==> config.mk <==
export PLATFORM = ihp-sg13g2
export DESIGN_NAME = reaction_stats
export DESIGN_NICKNAME = d
export VERILOG_FILES = /design/src/rtl/reaction_stats.sv
export SDC_FILE = /design/constraint.sdc
export NUM_CORES = 1
export LEC_CHECK = 0
export ABC_AREA = 0
export BUFFER_PORTS_ARGS = -buffer_cell sg13g2_buf_2
export CAP_MARGIN = 20
export CORE_ASPECT_RATIO = 1.2
export CORE_MARGIN = 17
export CORE_UTILIZATION = 40
export DETAILED_ROUTE_END_ITERATION = 10
export PLACE_DENSITY_LB_ADDON = 0.08
export SYNTH_ARGS = -nofsm -noshare
export SYNTH_HDL_FRONTEND = slang
export SYNTH_SLANG_ARGS = --single-unit
==> constraint.sdc <==
create_clock -name clk -period 2.8 [get_ports clk]
set_clock_uncertainty 0.05 [all_clocks]
set_input_delay 0 -clock clk [delete_from_list [all_inputs] [get_ports clk]]
set_output_delay 0 -clock clk [all_outputs]
set_load 0.05 [all_outputs]
==> src/rtl/reaction_stats.sv <==
// Reaction-timer statistics: last/best/average-of-4 tracking, attempt and
// false-start counters, and a button-cycled display-value selector.
module reaction_stats #(
   parameter logic [13:0] CLIP = 14'd9999,
   parameter logic [13:0] NONE = 14'h3FFF
) (
   input  logic        clk,
   input  logic        rst,
   input  logic        result_valid,
   input  logic [13:0] result_time,
   input  logic        false_start,
   input  logic        mode_btn,
   output logic [13:0] disp_value,
   output logic [1:0]  disp_mode,
   output logic [13:0] best_time,
   output logic [3:0]  attempt_count,
   output logic [3:0]  false_count,
   output logic        new_best
);

   typedef enum logic [1:0] {
      StLast = 2'd0,
      StBest = 2'd1,
      StAvg  = 2'd2,
      StCnt  = 2'd3
   } mode_e;

   mode_e       mode_q, mode_d;
   logic        btn_prev_q, btn_prev_d;
   logic        armed_q, armed_d;
   logic [1:0]  ptr_q, ptr_d;
   logic [2:0]  fill_q, fill_d;
   logic [15:0] sum_q, sum_d;
   logic [13:0] ring_q [4];
   logic [13:0] ring_d [4];
   logic [13:0] last_q, last_d;
   logic [13:0] best_q, best_d;
   logic [3:0]  att_q, att_d;
   logic [3:0]  false_q, false_d;
   logic        new_best_q, new_best_d;
   logic [13:0] disp_q, disp_d;

   logic        valid_att;
   logic        btn_rise;
   logic [13:0] t_clip;
   logic [13:0] avg_val;
   logic [13:0] cnt_val;

   // Decode the incoming attempt; a false start overrides a coincident result.
   always_comb begin
      valid_att = result_valid & ~false_start;
      t_clip    = (result_time > CLIP) ? CLIP : result_time;
   end

   // Next-state for history ring, running sum, best time and counters.
   always_comb begin
      ptr_d      = ptr_q;
      fill_d     = fill_q;
      sum_d      = sum_q;
      ring_d     = ring_q;
      last_d     = last_q;
      best_d     = best_q;
      att_d      = att_q;
      false_d    = false_q;
      new_best_d = 1'b0;
      if (false_start) begin
         if (false_q != 4'd15) false_d = false_q + 4'd1;
      end else if (result_valid) begin
         last_d         = t_clip;
         ring_d[ptr_q]  = t_clip;
         ptr_d          = ptr_q + 2'd1;
         // Once full, the entry being overwritten leaves the sum in the same cycle.
         if (fill_q == 3'd4) begin
            sum_d = sum_q + 16'(t_clip) - 16'(ring_q[ptr_q]);
         end else begin
            sum_d  = sum_q + 16'(t_clip);
            fill_d = fill_q + 3'd1;
         end
         if (att_q != 4'd15) att_d = att_q + 4'd1;
         if (t_clip < best_q) begin
            best_d     = t_clip;
            new_best_d = 1'b1;
         end
      end
   end

   // Mode FSM: advance on a button rising edge; the first cycle after reset
   // only samples the button so a held button cannot cause an advance.
   always_comb begin
      mode_d     = mode_q;
      btn_prev_d = mode_btn;
      armed_d    = 1'b1;
      btn_rise   = armed_q & mode_btn & ~btn_prev_q;
      if (btn_rise) begin
         unique case (mode_q)
            StLast:  mode_d = StBest;
            StBest:  mode_d = StAvg;
            StAvg:   mode_d = StCnt;
            StCnt:   mode_d = StLast;
            default: mode_d = StLast;
         endcase
      end
   end

   // Display value selection from the current mode and registered data.
   always_comb begin
      avg_val = (fill_q == 3'd4) ? sum_q[15:2] : 14'd0;
      cnt_val = 14'(att_q) * 14'd100 + 14'(false_q);
      disp_d  = 14'd0;
      unique case (mode_q)
         StLast:  disp_d = last_q;
         StBest:  disp_d = (best_q == NONE) ? 14'd0 : best_q;
         StAvg:   disp_d = avg_val;
         StCnt:   disp_d = cnt_val;
         default: disp_d = 14'd0;
      endcase
   end

   // State registers with asynchronous clear.
   always_ff @(posedge clk or posedge rst) begin
      if (rst) begin
         mode_q     <= StLast;
         btn_prev_q <= 1'b0;
         armed_q    <= 1'b0;
         ptr_q      <= 2'd0;
         fill_q     <= 3'd0;
         sum_q      <= 16'd0;
         for (int i = 0; i < 4; i++) ring_q[i] <= 14'd0;
         last_q     <= 14'd0;
         best_q     <= NONE;
         att_q      <= 4'd0;
         false_q    <= 4'd0;
         new_best_q <= 1'b0;
         disp_q     <= 14'd0;
      end else begin
         mode_q     <= mode_d;
         btn_prev_q <= btn_prev_d;
         armed_q    <= armed_d;
         ptr_q      <= ptr_d;
         fill_q     <= fill_d;
         sum_q      <= sum_d;
         for (int i = 0; i < 4; i++) ring_q[i] <= ring_d[i];
         last_q     <= last_d;
         best_q     <= best_d;
         att_q      <= att_d;
         false_q    <= false_d;
         new_best_q <= new_best_d;
         disp_q     <= disp_d;
      end
   end

   // Output mapping.
   always_comb begin
      disp_value    = disp_q;
      disp_mode     = mode_q;
      best_time     = best_q;
      attempt_count = att_q;
      false_count   = false_q;
      new_best      = new_best_q;
   end

endmodule

Word level (Yosys, flattened, before mapping)
Cells that the tools add are included.

word-level totals
  flip-flop bits (word level) = 132
  bits in latches = 0
  bits in writable memories = 0
  bits in read-only memories = 0
  input bits = 19
  output and inout bits = 39
  logic and storage cells = 63
  memories = 0

cells by class
  add/sub/neg operators = 7
  multiply operators = 1
  div/mod/pow operators = 0
  magnitude comparators = 4
  equality and inequality tests = 7
  shift operators = 0
  mux-type cells = 15
  bitwise operators = 6
  reduce and logical (&&, ||, !) cells = 7

operators with widths
  cell                                                         count
  two-way mux 14 bit                                           6
  bitwise mux 56 bit                                           1
  case mux 14 bit (4 select lines)                             1
  binary-select mux 14 bit (select 2 bit)                      1
  demux 14 bit (select 2 bit)                                  1
  adder 16 x 14 -> 16 bit                                      1
  two-way mux 16 bit                                           1
  subtractor 16 x 14 -> 16 bit                                 1
  == test 14 bit (second input constant)                       1
  greater-than comparator 14 bit (second input constant)       1
  less-than comparator 14 bit                                  1
  adder 11 x 4 -> 12 bit                                       1
  multiplier 4 x 5 -> 9 bit (second input constant)            1
  AND reduction 3 bit                                          3
  adder 4 x 1 -> 4 bit (second input constant)                 2
  != test 4 bit (second input constant)                        2
  case mux 2 bit (4 select lines)                              1
  == test 2 bit (second input constant)                        2
  AND reduction 2 bit                                          2
  adder 3 x 1 -> 3 bit (second input constant)                 1
  == test 3 bit (second input constant)                        1
  greater-or-equal comparator 3 bit (second input constant)    1
  less-than comparator 3 x 1 -> 1 bit (second input constant)  1
  two-way mux 1 bit                                            3
  other kinds (7)                                              10

Depth between registers and ports, before layout
  word-level depth = 6
  mapped depth = 24
  gate-level depth less buffers = 18

Worst setup path before layout
Ideal clock, no wire load.

  kind = flip-flop to flip-flop
  from = register ptr_q[0]
  to = register sum_q[14]
  arrival = 2774 ps
  required time = 2627 ps
  path slack = -146 ps
  stages on the path, launching flop included = 22
  buffers on the path = 3
  clock period less this slack = 2946 ps
  cell sequence = dfrbpq_1 > buf_4 > mux4_1 > nand2b_1 > o21ai_1 > or4_2 > buf_8 > nand4_1 > a221oi_1 > a21o_2 > a21oi_2 > o21ai_1 > o21ai_1 > o21ai_1 > nand4_1 > buf_4 > a221oi_1 > nor4_2 > a22oi_1 > xor2_1 > nand2_1 > xnor2_1

between the ends
  cells in the longest elaborated chain, start to end = 6

ends and longest elaborated chain
  item                                                   RTL line  text
  start: declaration                                     31        logic [1:0] ptr_q, ptr_d;
  start signal: assignment                               139       ptr_q <= ptr_d;
  NOT 2 -> 3 bit (not written as such)                   74        sum_d = sum_q + 16'(t_clip) - 16'(ring_q[ptr_q]);
  binary-select mux 14 bit (select 2 bit)                74
  two-way mux 14 bit (not written as such) (2 in a row)  74
  subtractor 16 x 14 -> 16 bit                           74
  two-way mux 16 bit                                     73        if (fill_q == 3'd4) begin
  end signal: assignment                                 141       sum_q <= sum_d;
  end: declaration                                       33        logic [15:0] sum_q, sum_d;

No other way between the ends. The select of a mux whose other input is x is not followed.
A chain may end at the register's enable or synchronous reset.

Worst setup path in the final report
  from = register ptr_q[0]
  to = register sum_q[15]

The elaborated chain is that of the path after synthesis.

==> flow_summary.toml <==
[run]
cap_violations = 0

[sta]
hold_viol_final = 0
drv_fanout = 1
max_freq_ghz = 0.316
worst_pin_slew_ps = 540
whs_ps = 33.3
period_share = 1.13
period_minus_slack_ps = 3160
setup_viol = 6
rsz0062_at_grt = "true"
slew_violations = 0
fin_ws_ps = -362
slew_headroom = 0.785

[global_route]
antenna_found_initial = 0
grt_pass1_vias = 6991
grt_pass1_wl_um = 48000
overflow = 0
grt_max_degree = 17
grtUsageTotal = 0.0838

[placement]
routabilityCongestion = 0.439
placedCellCount = 1074
port_buffers = 57
place_hpwl_um = 24000

[detailed_routing]
drc_errors = 0
avgViaCountPerCell = 6.26
wl_metal2_um = 17200
drtIter0Drc = 485
metal3WireLength_um = 12700
ant_nets = 0
metal4_length_um = 1150
wire_per_inst_um = 26.7
wl_um = 31000
top_layer = "Metal4"
route.vias.total = 7275
first_pass_iters = 4

[status]
violations = "max-fanout violations, negative setup slack"
outcome = "complete, but fails checks"

[synth]
synth.cell_area_um2 = 14200
netlist_instances = 899
ys_warn_count = 1
avgSynthCellArea_um2 = 15.8
synth-seq-cells = 132
synth_ff_type = "dfrbpq_1"
synth_cell_types = 36
synth.net_count = 918
ys_seq_area_frac = 0.455

[hold_path]
hold_path_depth = 4
hp-start = "result_time[8]"
hold_class = "input pin to flip-flop"
hold_end = "ring_q[50]"

[worst_setup_path]
crit_type = "flip-flop to flip-flop"
slowest_delay_ps = 290
timing.rr.start = "ptr_q[0]"
regToRegSetupSlack_ps = -360
crit_family = "compound AO/OA/AOI/OAI gates"
cp-start-kind = "flip-flop"
end_kind = "flip-flop"
worstPathRequired_ps = 3000
cp_cell_sequence = "mux4_1 -> nand2b_1 -> o21ai_1 -> or4_2 -> nand4_1 -> a221oi_1 -> a21o_2 -> a21oi_2 -> o21ai_1 -> a221oi_1 -> buf_2 -> buf_1 -> o21ai_1 -> nand4_1 -> buf_4 -> a221oi_1 -> nor4_2 -> a22oi_1 -> buf_1 -> mux2_1 -> xnor2_1"
r2r_end = "sum_q[15]"
cp_num_buf_inv = 4
crit_arrival_ps = 3360
reg2reg_depth = 21
cpMaxStageDelayCell = "mux4_1"
critPathMaxFanout = 5

[finish]
multiInputGateArea_um2 = 6750
register_area_um2 = 6470
area_growth_pct = 22.4
finalNonFillerCells = 1162
nFillCells = 2042
drive_gt1_frac = 0.119
fin_nets = 1179
num_antenna_cells = 0

[power]
power_density_nw_per_um2 = 604
p_sw_w = 0.00340
switching_share = 0.324
pwr-share-clk = 0.229
power_frac_seq = 0.373
combPwrFrac = 0.398
fin_total_pwr_w = 0.0105
intPower_w = 0.00710
vdd_drop_max_v = 0.0186
p_leak_nw = 1210

[cts]
cts_sinks = 132
clkLatencyLatePin_ps = 370
cts.clk_slew.worst_paths_ps = 30
htreeDepth = 5
cts_root_buf = "buf_8"
clock_path_buffers = 3
cts_made_buffers = 49
cts_tree = "done"

[floorplanning]
fp.dieW_um = 206
std_cell_rows = 54
die_area_um2 = 49500
start_util = 0.406
core_um2 = 35000
die_h_um = 240
tap_cells = 0
pin_count = 58
-- per-layer routing --
metal | GRT usage | vias to the layer above
Metal5 | 0 | -
Metal4 | 0.00151 | 0
Metal3 | 0.120 | 184
Metal2 | 0.225 | 3364
Metal1 | - | 3727
-- registers in the layout, indices dropped and copies added, names as in the netlist --
signal	flops
armed_q	1
fill_q	3
sum_q	16
ptr_q	2
btn_prev_q	1
false_count	4
best_time	14
attempt_count	4
disp_value	14
last_q	14
ring_q	56
disp_mode	2
new_best	1
-- cell type report --
type | count | area share
Multi-Input combinational cell | 632 | 0.388
Sequential cell | 132 | 0.372
Timing Repair Buffer | 293 | 0.135
Clock buffer | 49 | 0.0865
Inverter | 51 | 0.0160
Clock inverter | 4 | 0.00125
Tie cell | 1 | 0.000417
-- cells by family (layout without fill, tap and decap cells) --
| logic type | count (synthesis) | count (layout) | synth area share |
|---|---|---|---|
| muxes | 31 | 31 | 0.0593 |
| and+or+nand+nor | 306 | 306 | 0.182 |
| buffers and inverters | 134 | 397 | 0.0710 |
| AOI/OAI and AO/OA | 224 | 224 | 0.159 |
| xor gates and xnor gates | 71 | 71 | 0.0726 |
| other | 1 | 1 | 0.000511 |
| DFF | 132 | 132 | 0.455 |
-- tightest hold or removal path, stage by stage --
cell	delay, ps
buf_2	80
nor2b_1	60
buf_1	160
a21oi_1	90
-- repair_timing --
action                                 in CTS  in global routing
hold buffers                                6                  0
setup endpoints to repair                   5                 20
setup buffers                               8                 23
pin swaps                                   4                 32
endpoints found under the hold margin      12                  0
gates resized for setup                     3                 11
gates cloned                                0                  0
-- per-stage QoR --
step           setup slack [ps]  setup TNS (ps)  cell area (um^2)  utilization
2_1_floorplan             -48.0            -138             14200            -
3_3_place_gp               -295           -3980             15500        0.443
3_5_place_dp               -461           -5360             15500        0.443
4_1_cts                    -249            -986             17200        0.491
5_1_grt                    -597           -2880             17400        0.497
6_report                   -362           -1340             17400        0.497
-- power groups by stage --
stage	registers, W	logic (W)	clock network (W)
3_5_place_dp	0.00393	0.00389	0
2_1_floorplan	0.00393	0.00281	0
3_3_place_gp	0.00391	0.00378	0
5_1_grt	0.00398	0.00456	0.00253
4_1_cts	0.00392	0.00399	0.00243
6_report	0.00391	0.00417	0.00241
-- layout by cell type (no fill, tap or decap), types with 35 or more instances in the layout --
cell type,Yosys,routed
buf_2,3,70
dfrbpq_1,132,129
buf_1,68,213
nor2_1,65,61
xnor2_1,57,57
nand2_1,121,121
a21oi_1,39,38
inv_1,51,55
o21ai_1,124,124
buf_8,4,35
-- synth_stat cells (3+ instances only) --
cell type	n	area, um^2
dfrbpq_1	132	6470
o21ai_1	124	1120
nand2_1	121	878
buf_1	68	494
nor2_1	65	472
xnor2_1	57	827
inv_1	51	278
a21oi_1	39	354
nand3_1	28	254
a22oi_1	24	260
a221oi_1	23	334
mux2_1	17	308
and2_1	15	136
mux4_1	14	533
xor2_1	14	203
nor2b_1	13	118
a21o_1	12	152
nand4_1	12	131
or2_1	10	90.7
buf_4	8	116
nand2b_1	8	72.6
nor3_1	7	63.5
nand3b_1	6	76.2
and4_1	4	58.1
buf_8	4	94.3
nor4_1	4	43.5
or4_1	4	58.1
buf_2	3	27.2
or3_1	3	38.1
-- worst max path at each step --
stage / startpoint / endpoint / slack (ps) / cells past startpoint
floorplan: ptr_q[0] / sum_q[14] / -50 / 21
CTS: sum_q[1] / sum_q[14] / -250 / 21
finish: ptr_q[0] / sum_q[15] / -360 / 21
detailed placement: result_time[4] / sum_q[14] / -460 / 21
global route: sum_q[1] / sum_q[15] / -600 / 23
global placement: result_time[13] / sum_q[14] / -300 / 23
Power figures use the tool's default switching activity.
